$ cat src/rtl/ifetch_unit.sv
// Instruction fetch sequencer: one request/response read of instruction memory at PC,
// latches the word into IR and hands PC+4 plus a one-cycle write enable back to the PC.
module ifetch_unit #(
  parameter int unsigned TIMEOUT = 16
) (
  input  logic        clk,
  input  logic        rst,
  input  logic [31:0] PC,
  input  logic        fetch_start,
  input  logic        flush,
  output logic        mem_req,
  output logic [31:0] mem_addr,
  input  logic        mem_ready,
  input  logic        mem_rvalid,
  input  logic [31:0] mem_rdata,
  output logic [31:0] IR,
  output logic [31:0] NPC_seq,
  output logic        pc_write,
  output logic        fetch_done,
  output logic        misaligned,
  output logic        bus_err,
  output logic        busy
);

  localparam logic [2:0] S_IDLE  = 3'd0;
  localparam logic [2:0] S_REQ   = 3'd1;
  localparam logic [2:0] S_WAIT  = 3'd2;
  localparam logic [2:0] S_DRAIN = 3'd3;
  localparam logic [2:0] S_DONE  = 3'd4;

  localparam logic [7:0] TO_LAST = 8'(TIMEOUT - 32'd1);

  logic [2:0]  state_q, state_d;
  logic [31:0] fetch_addr_q, fetch_addr_d;
  logic [31:0] ir_q, ir_d;
  logic [7:0]  cnt_q, cnt_d;
  logic        misaligned_q, misaligned_d;
  logic        bus_err_q, bus_err_d;

  // Next-state decode of the fetch sequencer
  always_comb begin
    state_d      = state_q;
    fetch_addr_d = fetch_addr_q;
    ir_d         = ir_q;
    cnt_d        = cnt_q;
    misaligned_d = 1'b0;
    bus_err_d    = 1'b0;
    case (state_q)
      S_IDLE: begin
        if (fetch_start) begin
          if (PC[1:0] == 2'b00) begin
            fetch_addr_d = PC;
            state_d      = S_REQ;
          end else begin
            misaligned_d = 1'b1;
          end
        end else begin
          state_d = S_IDLE;
        end
      end
      S_REQ: begin
        // Once accepted, a flushed request still owes a response, hence DRAIN
        if (mem_ready) begin
          cnt_d   = 8'd0;
          state_d = flush ? S_DRAIN : S_WAIT;
        end else if (flush) begin
          state_d = S_IDLE;
        end else begin
          state_d = S_REQ;
        end
      end
      S_WAIT: begin
        if (mem_rvalid) begin
          if (flush) begin
            state_d = S_IDLE;
          end else begin
            ir_d    = mem_rdata;
            state_d = S_DONE;
          end
        end else if (flush) begin
          state_d = S_DRAIN;
        end else if (cnt_q == TO_LAST) begin
          bus_err_d = 1'b1;
          state_d   = S_IDLE;
        end else begin
          cnt_d = cnt_q + 8'd1;
        end
      end
      S_DRAIN: begin
        if (mem_rvalid) begin
          state_d = S_IDLE;
        end else begin
          state_d = S_DRAIN;
        end
      end
      S_DONE: begin
        state_d = S_IDLE;
      end
      default: begin
        state_d = S_IDLE;
      end
    endcase
  end

  // State and datapath registers with synchronous reset
  always_ff @(posedge clk) begin
    if (rst) begin
      state_q      <= S_IDLE;
      fetch_addr_q <= 32'h0000_0000;
      ir_q         <= 32'h0000_0000;
      cnt_q        <= 8'd0;
      misaligned_q <= 1'b0;
      bus_err_q    <= 1'b0;
    end else begin
      state_q      <= state_d;
      fetch_addr_q <= fetch_addr_d;
      ir_q         <= ir_d;
      cnt_q        <= cnt_d;
      misaligned_q <= misaligned_d;
      bus_err_q    <= bus_err_d;
    end
  end

  assign mem_req    = (state_q == S_REQ);
  assign mem_addr   = fetch_addr_q;
  assign IR         = ir_q;
  assign NPC_seq    = fetch_addr_q + 32'd4;
  assign pc_write   = (state_q == S_DONE);
  assign fetch_done = (state_q == S_DONE);
  assign misaligned = misaligned_q;
  assign bus_err    = bus_err_q;
  assign busy       = (state_q != S_IDLE);

endmodule

$ cat config.mk
export PLATFORM = asap7
export DESIGN_NAME = ifetch_unit
export DESIGN_NICKNAME = d
export VERILOG_FILES = /design/src/rtl/ifetch_unit.sv
export SDC_FILE = /design/constraint.sdc
export NUM_CORES = 1
export LEC_CHECK = 0
export BUFFER_PORTS_ARGS = -buffer_cell BUFx4_ASAP7_75t_R
export CORE_UTILIZATION = 54
export CORNER = TC
export CTS_CLUSTER_DIAMETER = 8
export CTS_CLUSTER_SIZE = 24
export DETAILED_ROUTE_END_ITERATION = 8
export GPL_ROUTABILITY_DRIVEN = 0
export PLACE_DENSITY_LB_ADDON = 0.1
export SYNTH_ARGS = -nofsm -noshare
export SYNTH_HDL_FRONTEND = slang
export SYNTH_SLANG_ARGS = --single-unit
$ cat constraint.sdc
# times in ps, capacitances in fF
create_clock -name clk -period 685 [get_ports clk]
set_clock_uncertainty 15 [all_clocks]
set_input_delay 34.25 -clock clk [delete_from_list [all_inputs] [get_ports clk]]
set_output_delay 34.25 -clock clk [all_outputs]
set_load 1 [all_outputs]
==> After elaboration in Yosys (flattened, before gate mapping) <==
Cells that the tools add are included.
{ "op_classes": {"n_addsub": 2, "eq_ne": 11, "n_mux": 18, "bitwise_logic": 4, "n_reduce_logical": 10} }
{ "op_table": {"columns": ["op", "n"], "rows": [
  ["adder 32 x 3 -> 32 bit, second input constant", 1],
  ["2-to-1 mux 8 bit", 4],
  ["2-to-1 mux 3 bit", 6],
  ["case mux 8 bit (2 select lines)", 1],
  ["case mux 3 bit (4 select lines)", 1],
  ["adder 8 x 1 -> 8 bit, second input constant", 1],
  ["== test 8 x 4 -> 1 bit, second input constant", 1],
  ["== test 3 x 2 -> 1 bit, second input constant", 2],
  ["inequality test 2 bit, second input constant", 3],
  ["AND reduction 3 bit", 2],
  ["AND reduction 5 bit", 1],
  ["2-to-1 mux 1 bit", 4],
  ["2-to-1 mux 2 bit", 2],
  ["inequality test 4 bit, second input constant", 1],
  ["NOT 1 bit", 4],
  ["OR reduction 4 bit", 1],
  ["== test 3 x 1 -> 1 bit, second input constant", 1],
  ["== test 3 bit, second input constant", 1],
  ["logical NOT 3 bit", 1],
  ["inequality test 3 bit, second input constant", 1],
  ["nonzero test 3 bit", 1],
  ["OR reduction 3 bit", 1],
  ["logical NOT 2 bit", 1],
  ["inequality test 2 x 1 -> 1 bit, second input constant", 1],
  ["2 further kinds", 2]
]} }
{ "word_totals": {"regBits": 77, "inputBits": 70, "out_inout_bits": 102, "elab_cells": 51} }

==> Logic depth before layout (Yosys ltp) <==
Gate-level depths: netlist of run 1.
{ "logic_depth": {"word_depth": 5, "mapped_depth": 8, "ltp_nobuf": 5} }

==> Worst setup path after synthesis of run 1 <==
Ideal clock, no wire load.
{ "synth_path": {"kind": "reg-to-output", "startpoint": "reg fetch_addr_q[2] (netlist: mem_addr[2])", "endpoint": "out NPC_seq[28]", "arrival_ps": 296.6, "t_required_ps": 635.8, "setup_slack_ps": 339.1, "stages_incl_launch_ff": 7, "n_path_buf": 1, "cell_sequence": "DFFHQNx1 > OR5x1 > OR4x2 > OR3x1 > BUFx3 > OR3x1 > AND2x2"} }
{ "synth_between": {"elab_chain_len": 1} }
{ "synth_rtl": {"columns": ["item", "line", "source"], "rows": [
  ["from (decl)", "34", "logic [31:0] fetch_addr_q, fetch_addr_d;"],
  ["from (signal assigned)", "116", "fetch_addr_q <= fetch_addr_d;"],
  ["adder 32 x 3 -> 32 bit", "127", "assign NPC_seq = fetch_addr_q + 32'd4;"],
  ["to (decl)", "17", "output logic [31:0] NPC_seq,"]
]} }
No other way between the ends.

==> Final worst setup path of run 1 <==
{ "layout_path": {"startpoint": "reg fetch_addr_q[2] (netlist: mem_addr[2])", "endpoint": "out NPC_seq[30]"} }
Same word-level chain as after synthesis.

==> load_flow_metrics.sql, run 1 <==
INSERT INTO impl_metrics (metric_group, metric, value, unit) VALUES
('placed_design', 'placement.io_buffers', '171', ''),
('critical_path', 'critPathRequiredTime', '636', 'ps'),
('min_path', 'worst_hold_path.num_cells', '3', ''),
('logic_synthesis', 'yosysWarnings', '1', ''),
('critical_path', 'critical_path.endpoint', 'NPC_seq[30]', ''),
('logic_synthesis', 'synthMostInstantiatedCell', 'INVx1_ASAP7_75t_R', ''),
('sta', 'slew_viol_final', '0', ''),
('die', 'std_cell_rows', '36', ''),
('sta', 'period_share', '0.682', ''),
('clock_tree', 'cts.reportedPaths.clkPinSlew', '41', 'ps'),
('die', 'fp.coreArea', '97.1', 'sq um'),
('sta', 'timing_worst_slew_pin_value', '213', 'ps'),
('logic_synthesis', 'synthTopCellsByArea', 'DFFHQNx1_ASAP7_75t_R (41%), OA211x2_ASAP7_75t_R (14%), NAND2x1_ASAP7_75t_R (10%)', ''),
('global_route', 'via_count_of_the_first_global_routing_pass', '4534', ''),
('routing', 'drcViolationCount', '0', ''),
('logic_synthesis', 'ys.flop_type', 'DFFHQNx1_ASAP7_75t_R', ''),
('logic_synthesis', 'seq_area_frac_synth', '0.412', ''),
('clock_tree', 'post_cts.repair.setup_buffers', '0', ''),
('routing', 'final_antenna_violating_net_count', '0', ''),
('power_and_ir_drop', 'pwr-share-seq', '0.490', ''),
('critical_path', 'timing.critical_path.buf_inv', '1', ''),
('cells_and_area', 'fillerInstances', '405', ''),
('global_route', 'pin_count_of_the_biggest_net_entering_global_routing', '65', ''),
('sta', 'timing.fmax', '2.14', 'GHz'),
('power_and_ir_drop', 'design_power_total', '292', 'uW'),
('routing', 'drt-wirelength-per-cell', '1.84', 'um'),
('critical_path', 'cell_family_with_most_cp_delay', 'simple AND/OR/NAND/NOR gates', ''),
('clock_tree', 'worst_skew_pair.late_latency', '66', 'ps'),
('cells_and_area', 'areaGrowthSynthToFinish', '50.3', '%'),
('cells_and_area', 'antennaDiodeCount', '0', ''),
('job', 'cap_viol_max_count', '0', ''),
('critical_path', 'slowest_delay', '78', 'ps'),
('logic_synthesis', 'post-synth-top-area-fraction', '0.412', ''),
('die', 'floorplan_die_width', '12.0', 'um'),
('clock_tree', 'htreeDepth', '3', ''),
('clock_tree', 'ctsResizeCount', '0', ''),
('routing', 'route.m4.wl', '130', 'um'),
('logic_synthesis', 'synthCells', '438', ''),
('clock_tree', 'clock_tree.root_cell', 'BUFx2_ASAP7_75t_R', ''),
('critical_path', 'critPathLaunchType', 'flop', ''),
('logic_synthesis', 'syn-cell-area', '54.5', 'sq um'),
('die', 'initial_core_util', '0.561', ''),
('power_and_ir_drop', 'p_sw_frac', '0.247', ''),
('min_path', 'worst_hold_path_type', 'in -> reg', ''),
('critical_path', 'cp.depth', '6', ''),
('global_route', 'track_usage', '0.109', ''),
('placed_design', 'hpwl', '907', 'um'),
('routing', 'drtIter0Drc', '107', ''),
('power_and_ir_drop', 'power.static_leakage', '88.6', 'nW'),
('die', 'die-height', '12.0', 'um'),
('sta', 'final.setup.worst_slack', '218', 'ps'),
('sta', 'hold_slack', '3.33', 'ps'),
('critical_path', 'r2r_slack', '332', 'ps'),
('cells_and_area', 'layout-drive-gt1-share', '0.575', ''),
('clock_tree', 'cts_tree', 'built', ''),
('logic_synthesis', 'synth.net_count', '508', ''),
('critical_path', 'critical-path-top-cell-by-count', 'OR3x1_ASAP7_75t_R', ''),
('critical_path', 'cp_data_arrival_time', '418', 'ps'),
('critical_path', 'cp-startpoint', 'mem_addr[2]', ''),
('placed_design', 'post-place-cells', '654', ''),
('sta', 'rsz_0062_raised_after_global_routing', 'no', ''),
('routing', 'dr_wl_m3', '725', 'um'),
('power_and_ir_drop', 'p_per_area', '3560', 'nW/um^2'),
('clock_tree', 'clock_tree.buffer_depth', '2', ''),
('placed_design', 'post-place-ws', '297', 'ps'),
('critical_path', 'r2r_end', 'mem_addr[3]', ''),
('status', 'run_status', 'completed', ''),
('logic_synthesis', 'yosys_register_bits', '77', ''),
('power_and_ir_drop', 'share_clk_of_total_power', '0.312', ''),
('critical_path', 'crit_type', 'reg -> out', ''),
('power_and_ir_drop', 'pwr-share-comb', '0.198', '');
[cells by family (layout without fill, tap and decap cells)]
kind of cell           count (synthesis)  in the layout  synth area share
AND/OR/NAND/NOR                      137            137             0.228
buffers and inverters                111            381             0.105
AO/OA/AOI/OAI                         94             94             0.198
flip-flops                            77             77             0.412
XOR/XNOR                              19             19            0.0572
[layout make-up]
cell class	instances	area, sq um	share of cell area
Tap cell	72	2.10	0.0256
Multi-Input combinational cell	250	26.3	0.321
Clock buffer	15	1.72	0.0210
Clock inverter	1	0.0729	0.000890
Sequential cell	77	22.5	0.274
Inverter	81	3.54	0.0432
Timing Repair Buffer	284	25.7	0.314
[metrics by stage]
stage	util	cell area [sq um]
after global routing	0.844	81.9
after detailed placement	0.743	72.1
after floorplan	-	54.5
after global placement	0.743	72.1
final	0.844	81.9
after CTS	0.814	79.1
[how the worst min path moves through the flow]
stage | from | endpoint | slack, ps
after detailed placement | cnt_q[3] | cnt_q[3] | 44
after floorplan | mem_rvalid | state_q[2] | 27
final | mem_rdata[26] | IR[26] | 3
after global routing | mem_rdata[26] | IR[26] | -0.7
after global placement | cnt_q[3] | cnt_q[3] | 44
after CTS | PC[27] | mem_addr[27] | 1
[sequential cells by signal (all words and copies together) (netlist names)]
| name | count |
|---|---|
| IR | 32 |
| bus_err | 1 |
| cnt_q | 8 |
| mem_addr | 32 |
| misaligned | 1 |
| state_q | 3 |
[power by group through the flow]
stage / clock (mW) / combinational, mW / sequential, mW
floorplan: 0 / 0.0228 / 0.148
global placement: 0 / 0.0458 / 0.149
detailed placement: 0 / 0.0462 / 0.149
CTS: 0.0896 / 0.0535 / 0.143
global route: 0.0944 / 0.0601 / 0.143
finish: 0.0911 / 0.0576 / 0.143
[what timing repair did]
item                       4_1_cts  5_1_grt
setup endpoints to repair        0        0
hold buffers                    71       39
hold endpoints to repair        70       39
[placed cells by master, fill, tap and decap left out]
master                instances
OA21x2_ASAP7_75t_R            7
OAI21x1_ASAP7_75t_R          13
BUFx24_ASAP7_75t_R            1
INVx3_ASAP7_75t_R             1
OR3x2_ASAP7_75t_R             1
XNOR2x1_ASAP7_75t_R           5
XNOR2x2_ASAP7_75t_R          13
BUFx3_ASAP7_75t_R             3
BUFx4f_ASAP7_75t_R            3
AO21x1_ASAP7_75t_R            5
OR4x1_ASAP7_75t_R             8
BUFx10_ASAP7_75t_R            1
BUFx4_ASAP7_75t_R           171
AOI21x1_ASAP7_75t_R           3
AND2x2_ASAP7_75t_R           14
NOR2x1_ASAP7_75t_R            3
XOR2x2_ASAP7_75t_R            1
INVx1_ASAP7_75t_R            81
AND3x1_ASAP7_75t_R           10
OA211x2_ASAP7_75t_R          65
OR2x2_ASAP7_75t_R             5
AND5x1_ASAP7_75t_R            2
BUFx2_ASAP7_75t_R           120
OR5x1_ASAP7_75t_R             4
DFFHQNx1_ASAP7_75t_R         77
NAND2x1_ASAP7_75t_R          65
AOI211x1_ASAP7_75t_R          1
NOR3x1_ASAP7_75t_R            1
AND4x1_ASAP7_75t_R            1
OR3x1_ASAP7_75t_R            22
OR4x2_ASAP7_75t_R             1
[metal layers]
| metal | global-route usage | share of wire |
|---|---|---|
| M2 | 0.227 | 0.34 |
| M3 | 0.210 | 0.51 |
| M4 | 0.0424 | 0.091 |
| M5 | 0.0553 | 0.063 |
| M6 | 0 | 0 |
| M7 | 0 | 0 |
[worst reg2reg max path, stage delays in order, from the launching register on]
cell and delay (ps):
DFFHQNx1_ASAP7_75t_R 83, AND4x1_ASAP7_75t_R 48, INVx1_ASAP7_75t_R 11, OR3x1_ASAP7_75t_R 29, BUFx3_ASAP7_75t_R 61, NAND2x1_ASAP7_75t_R 60
OA211x2_ASAP7_75t_R 33
(Power assumes the default switching activity.)
==> run 2: changes to the inputs <==
--- a/config.mk
+++ b/config.mk
@@ -5,8 +5,9 @@
 export SDC_FILE = /design/constraint.sdc
 export NUM_CORES = 1
 export LEC_CHECK = 0
+export ABC_AREA = 1
 export BUFFER_PORTS_ARGS = -buffer_cell BUFx4_ASAP7_75t_R
-export CORE_UTILIZATION = 54
+export CORE_UTILIZATION = 47
 export CORNER = TC
 export CTS_CLUSTER_DIAMETER = 8
 export CTS_CLUSTER_SIZE = 24
==> constraint.sdc (replaced) <==
# times in ps, capacitances in fF
create_clock -name clk -period 382 [get_ports clk]
set_clock_uncertainty 15 [all_clocks]
set_input_delay 19.1 -clock clk [delete_from_list [all_inputs] [get_ports clk]]
set_output_delay 19.1 -clock clk [all_outputs]
set_load 1 [all_outputs]
==> run 2 against run 1 <==
Effect of this change:
- synthesized cell count increased by 22%
- critical path depth increased by 1
- largest power group unchanged
- register-to-register slack lost 280 ps
==> load_flow_metrics.sql, run 2 <==
INSERT INTO impl_metrics (metric_group, metric, value, unit) VALUES
('status', 'run_status', 'completed', ''),
('global_route', 'pin_count_of_the_biggest_net_entering_global_routing', '66', ''),
('cells_and_area', 'final_cell_mix', 'BUFx4_ASAP7_75t_R (180), BUFx2_ASAP7_75t_R (164), INVx1_ASAP7_75t_R (119), AOI21x1_ASAP7_75t_R (80), DFFHQNx1_ASAP7_75t_R (77)', ''),
('logic_synthesis', 'ys_async_sr_fraction', '0', ''),
('routing', 'drt-wirelength-per-cell', '1.59', 'um'),
('logic_synthesis', 'synthTopCellsByArea', 'DFFHQNx1_ASAP7_75t_R (35%), AOI21x1_ASAP7_75t_R (14%), INVx1_ASAP7_75t_R (8.2%)', ''),
('sta', 'slew_viol_final', '0', ''),
('routing', 'routed_wirelength', '1.52', 'mm'),
('logic_synthesis', 'ys_top_cells_by_count', 'INVx1_ASAP7_75t_R (120), AOI21x1_ASAP7_75t_R (80), DFFHQNx1_ASAP7_75t_R (77)', ''),
('die', 'std_cell_rows', '43', ''),
('power_and_ir_drop', 'power.static_leakage', '97.4', 'nW'),
('sta', 'period_share', '0.960', ''),
('routing', 'final_antenna_violating_net_count', '0', ''),
('sta', 'timing_worst_slew_pin_value', '185', 'ps'),
('cells_and_area', 'antennaDiodeCount', '0', ''),
('logic_synthesis', 'distinct_cell_type_count_after_synthesis', '31', ''),
('cells_and_area', 'areaGrowthSynthToFinish', '51.1', '%'),
('sta', 'timing.fmax', '2.73', 'GHz'),
('logic_synthesis', 'ys.flop_type', 'DFFHQNx1_ASAP7_75t_R', ''),
('clock_tree', 'cts.reportedPaths.clkPinSlew', '26', 'ps'),
('die', 'die_area', '188', 'sq um'),
('sta', 'rsz_0062_raised_after_global_routing', 'yes', ''),
('logic_synthesis', 'synthMostInstantiatedCell', 'INVx1_ASAP7_75t_R', ''),
('die', 'boundaryPins', '172', ''),
('logic_synthesis', 'yosysWarnings', '1', ''),
('cells_and_area', 'final_net_count', '932', ''),
('sta', 'period_needed', '367', 'ps'),
('critical_path', 'path_max_fanout', '4', ''),
('placed_design', 'hpwl', '1.10', 'mm'),
('clock_tree', 'numClockSinks', '77', ''),
('die', 'die-height', '13.7', 'um'),
('placed_design', 'placement.io_buffers', '171', ''),
('global_route', 'via_count_of_the_first_global_routing_pass', '5575', ''),
('die', 'initial_core_util', '0.475', ''),
('clock_tree', 'cts_buffers', '9', ''),
('routing', 'drtPass1Iterations', '4', ''),
('routing', 'vias', '5546', ''),
('job', 'cap_viol_max_count', '0', ''),
('critical_path', 'cp_data_arrival_time', '333', 'ps'),
('routing', 'drtIter0Drc', '84', ''),
('global_route', 'track_usage', '0.101', ''),
('global_route', 'grt_pass1_wl', '2.49', 'mm'),
('sta', 'timing.setup.tns', '0', 'ps'),
('critical_path', 'crit_type', 'reg -> out', ''),
('logic_synthesis', 'syn-cell-area', '64.4', 'sq um'),
('logic_synthesis', 'post-synth-top-area-fraction', '0.349', ''),
('die', 'fp.coreArea', '135', 'sq um'),
('routing', 'drt-vias-per-instance', '5.82', ''),
('clock_tree', 'cts_tree', 'built', ''),
('cells_and_area', 'layout.core_utilization', '0.718', ''),
('power_and_ir_drop', 'p_per_area', '6100', 'nW/um^2'),
('sta', 'setup_violations', '0', ''),
('clock_tree', 'clock_tree.root_cell', 'BUFx4_ASAP7_75t_R', ''),
('global_route', 'gr-total-overflow', '0', ''),
('critical_path', 'critPathLaunchType', 'flop', ''),
('logic_synthesis', 'synthCells', '535', ''),
('cells_and_area', 'final_common_cell', 'BUFx4_ASAP7_75t_R', ''),
('clock_tree', 'clock_tree.buffer_depth', '2', ''),
('sta', 'report.final.hold_viol_count', '0', ''),
('clock_tree', 'htreeDepth', '3', ''),
('logic_synthesis', 'yosysTopAreaCell', 'DFFHQNx1_ASAP7_75t_R', ''),
('critical_path', 'end_kind', 'output pin', ''),
('die', 'floorplan_die_width', '13.7', 'um'),
('min_path', 'worst_hold_path_type', 'in -> reg', ''),
('clock_tree', 'worst_skew_pair.late_latency', '64', 'ps'),
('logic_synthesis', 'seq_area_frac_synth', '0.349', ''),
('sta', 'max-slew-margin-rel', '0.423', ''),
('power_and_ir_drop', 'vdd_ir_drop_max', '2730', 'uV'),
('routing', 'drcViolationCount', '0', ''),
('critical_path', 'critPathRequiredTime', '348', 'ps'),
('logic_synthesis', 'synth.net_count', '605', ''),
('cells_and_area', 'layout-drive-gt1-share', '0.511', ''),
('logic_synthesis', 'yosys_register_bits', '77', ''),
('logic_synthesis', 'avgSynthCellArea', '0.120', 'sq um');
run 2: metal layers:
layer  wire (um)  GRT usage  vias to the layer above
M5            70     0.0395                        0
M6             0          0                        0
M3           763      0.212                      308
M1             -          -                     2303
M2           545      0.197                     2837
M4           140     0.0410                       98
M7             0          0                        -
run 2: power by group:
| part | internal (mW) | switching (mW) |
|---|---|---|
| clock network | 0.117 | 0.0885 |
| registers | 0.248 | 0.00821 |
| logic | 0.0787 | 0.0526 |
run 2: cell type report:
cell class | instances | area (sq um)
fill | 670 | 38.1
multi-input combinational | 310 | 34.3
timing repair buffer | 341 | 30.2
sequential | 77 | 22.5
inverter | 123 | 5.48
tap | 86 | 2.51
clock buffer | 14 | 2.23
clock inverter | 2 | 0.175
run 2: stage by stage:
step	std cells	hold slack (ps)	setup slack, ps	cell area, sq um	total power [mW]
final	953	2.33	15.1	97.3	0.594
after global routing	953	1.99	-0.764	97.3	0.608
after CTS	949	-8.77	10.4	97.0	0.594
after detailed placement	773	37.1	85.2	82.9	0.369
after global placement	773	36.6	87.4	82.9	0.368
after floorplan	535	11.0	120	64.4	0.321
run 2: worst paths after layout:
check | from | to | slack [ps] | cells after the start
max | mem_addr[2] | NPC_seq[31] | 15 | 7
min | rst | IR[9] | 2 | 4
max reg2reg | state_q[0] | IR[10] | 51 | 6
min reg2reg | IR[8] | IR[8] | 37 | 1
run 2: worst max-delay path: stages, from the launching register on:
cell,delay [ps]
DFFHQNx1_ASAP7_75t_R,72
NOR2x2_ASAP7_75t_R,26
NAND2x2_ASAP7_75t_R,26
NOR2x1_ASAP7_75t_R,27
NAND2x1_ASAP7_75t_R,28
NOR2x1_ASAP7_75t_R,25
XOR2x2_ASAP7_75t_R,38
BUFx4_ASAP7_75t_R,23
run 2: repair_timing:
item / 4_1_cts / 5_1_grt
hold buffers: 160 / 4
endpoints found under the setup margin: 0 / 2
hold endpoints to repair: 65 / 3
setup buffers: 0 / 0
resized for setup: 0 / 0
run 2: cells by family after synthesis:
logic type / Yosys count / synth area share
AOI/OAI and AO/OA: 157 / 0.275
buffers and inverters: 148 / 0.119
and+or+nand+nor: 130 / 0.200
DFF: 77 / 0.349
xor gates and xnor gates: 23 / 0.0573
==> run 3: changes to the inputs <==
--- a/config.mk
+++ b/config.mk
@@ -5,14 +5,15 @@
 export SDC_FILE = /design/constraint.sdc
 export NUM_CORES = 1
 export LEC_CHECK = 0
-export ABC_AREA = 1
 export BUFFER_PORTS_ARGS = -buffer_cell BUFx4_ASAP7_75t_R
-export CORE_UTILIZATION = 47
+export CORE_UTILIZATION = 46
 export CORNER = TC
+export CTS_BUF_LIST = BUFx8_ASAP7_75t_R
 export CTS_CLUSTER_DIAMETER = 8
 export CTS_CLUSTER_SIZE = 24
 export DETAILED_ROUTE_END_ITERATION = 8
 export GPL_ROUTABILITY_DRIVEN = 0
+export HOLD_SLACK_MARGIN = 10.0
 export PLACE_DENSITY_LB_ADDON = 0.1
 export SYNTH_ARGS = -nofsm -noshare
 export SYNTH_HDL_FRONTEND = slang
==> run 3 against run 2 <==
Effect of this change:
- the run now ends with setup timing unresolved
- flip-flop and latch count unchanged
- global-route usage down 0.19 points
- first-iteration DRC count down 3.6%
- core utilization up 2.3 points
- critical endpoint is now NPC_seq[29]
- largest cell class is now non-clock buffers
==> load_flow_metrics.sql, run 3 (same netlist as run 1, synthesis figures left out) <==
INSERT INTO impl_metrics (metric_group, metric, value, unit) VALUES
('critical_path', 'path_max_fanout', '7', ''),
('sta', 'setup_violations', '3', ''),
('sta', 'hold_slack', '14.1', 'ps'),
('clock_tree', 'clock_tree.root_cell', 'BUFx8_ASAP7_75t_R', ''),
('placed_design', 'hpwl', '920', 'um'),
('cells_and_area', 'areaGrowthSynthToFinish', '59.6', '%'),
('min_path', 'worst_hold_path_type', 'in -> reg', ''),
('clock_tree', 'numClockSinks', '77', ''),
('clock_tree', 'cts.reportedPaths.clkPinSlew', '15', 'ps'),
('clock_tree', 'worst_skew_pair.late_latency', '53', 'ps'),
('sta', 'timing_worst_slew_pin_value', '136', 'ps'),
('clock_tree', 'cts_buffers', '9', ''),
('clock_tree', 'cts_tree', 'built', ''),
('sta', 'slew_viol_final', '0', ''),
('routing', 'drt-wirelength-per-cell', '1.59', 'um'),
('critical_path', 'cp-startpoint', 'mem_addr[2]', ''),
('cells_and_area', 'layout-drive-gt1-share', '0.603', ''),
('power_and_ir_drop', 'p_per_area', '6380', 'nW/um^2'),
('die', 'fp.coreArea', '117', 'sq um'),
('cells_and_area', 'final_common_cell', 'BUFx4_ASAP7_75t_R', ''),
('status', 'run_status', 'complete, but fails checks', ''),
('critical_path', 'critPathLaunchType', 'flop', ''),
('cells_and_area', 'antennaDiodeCount', '0', ''),
('die', 'std_cell_rows', '40', ''),
('sta', 'timing.setup.tns', '-7.72', 'ps'),
('status', 'failed_checks', 'setup timing', ''),
('power_and_ir_drop', 'power.static_leakage', '97.1', 'nW'),
('routing', 'drtIter0Drc', '81', ''),
('critical_path', 'rr_startpoint', 'state_q[1]', ''),
('sta', 'period_needed', '387', 'ps'),
('critical_path', 'cp_data_arrival_time', '353', 'ps'),
('die', 'floorplan_die_width', '12.9', 'um'),
('routing', 'final_antenna_violating_net_count', '0', ''),
('sta', 'report.final.hold_viol_count', '0', ''),
('critical_path', 'crit_type', 'reg -> out', ''),
('die', 'die-height', '12.9', 'um'),
('job', 'cap_viol_max_count', '0', ''),
('cells_and_area', 'fillerInstances', '580', ''),
('routing', 'drtPass1Iterations', '4', ''),
('sta', 'max-slew-margin-rel', '0.573', ''),
('clock_tree', 'htreeDepth', '3', ''),
('power_and_ir_drop', 'vdd_ir_drop_max', '3830', 'uV'),
('die', 'boundaryPins', '172', ''),
('placed_design', 'placement.io_buffers', '171', ''),
('global_route', 'via_count_of_the_first_global_routing_pass', '4884', ''),
('die', 'initial_core_util', '0.465', ''),
('routing', 'drt-vias-per-instance', '5.94', ''),
('routing', 'drcViolationCount', '0', ''),
('critical_path', 'end_kind', 'output pin', ''),
('global_route', 'track_usage', '0.0988', ''),
('sta', 'timing.fmax', '2.58', 'GHz'),
('global_route', 'pin_count_of_the_biggest_net_entering_global_routing', '65', ''),
('sta', 'period_share', '1.01', ''),
('cells_and_area', 'final_cell_mix', 'BUFx4_ASAP7_75t_R (159), BUFx2_ASAP7_75t_R (134), INVx1_ASAP7_75t_R (81), DFFHQNx1_ASAP7_75t_R (77)', ''),
('sta', 'rsz_0062_raised_after_global_routing', 'yes', ''),
('die', 'die_area', '166', 'sq um'),
('routing', 'vias', '4970', ''),
('min_path', 'hold_wc_startpoint', 'fetch_start', ''),
('routing', 'routed_wirelength', '1.33', 'mm'),
('clock_tree', 'clock_tree.buffer_depth', '2', ''),
('placed_design', 'post-place-ws', '23.8', 'ps'),
('cells_and_area', 'final_net_count', '821', ''),
('critical_path', 'critPathRequiredTime', '348', 'ps'),
('sta', 'final.setup.worst_slack', '-4.98', 'ps'),
('global_route', 'grt_pass1_wl', '2.16', 'mm'),
('global_route', 'gr-total-overflow', '0', '');
==> run 3: cell count changes in the layout (fill, tap and decap cells not counted), sizes merged, moves of 5 or more <==
cell	delta
XOR2	-21
OAI21	-22
OA211	+63
NAND3	-7
NAND2	+26
OR3	+20
NOR2	-51
XNOR2	+17
OR4	+8
OR2	+5
AOI21	-77
BUF	-12
OA21	-27
INV	-39
==> run 3: worst max-delay path: stages (launching register included) <==
cell	delay (ps)
DFFHQNx1_ASAP7_75t_R	53
OR5x1_ASAP7_75t_R	53
OR4x2_ASAP7_75t_R	57
OR3x2_ASAP7_75t_R	49
OR3x1_ASAP7_75t_R	40
XNOR2x1_ASAP7_75t_R	26
BUFx4f_ASAP7_75t_R	20
==> run 3: timing repair <==
item                                   in CTS  in global routing
setup endpoints to repair                  14                 15
setup buffers                               8                  4
gates resized for setup                    13                  7
hold buffers                              134                  0
endpoints found under the hold margin      70                  0
pin swaps                                  13                  8
==> run 3: layout make-up <==
type	instances	area [sq um]	share of cell area
repair buffers	332	30.1	0.346
flip-flops and latches	77	22.5	0.258
clock inverters	5	0.306	0.00352
multi-input cells	250	26.3	0.303
clock buffers	11	1.92	0.0221
well taps	80	2.33	0.0268
inverters	81	3.56	0.0409
==> run 3: path summary, 6_finish.rpt <==
kind	to	slack (ps)	cells after the start
min reg2reg	cnt_q[3]	43	1
max	NPC_seq[29]	-5	6
min	state_q[0]	14	3
max reg2reg	mem_addr[6]	60	6
==> run 3: stage by stage <==
step	cell area, sq um	total power, mW	instances	utilization
floorplan	54.5	0.307	438	-
global placement	73.5	0.352	674	0.627
detailed placement	73.5	0.352	674	0.627
CTS	86.4	0.556	832	0.737
global route	87.0	0.571	836	0.742
finish	87.0	0.555	836	0.742
==> run 3: report_power, final <==
part,switching (mW),internal (mW)
clock network,0.0838,0.101
logic,0.0376,0.0751
registers,0.00746,0.250
==> run 3: metal layers <==
layer	up-vias	global-route usage	wire, um
M4	101	0.0452	160
M5	0	0.0375	67
M2	2479	0.204	473
M6	0	0	0
M7	-	0	0
M1	2057	-	-
M3	333	0.197	631
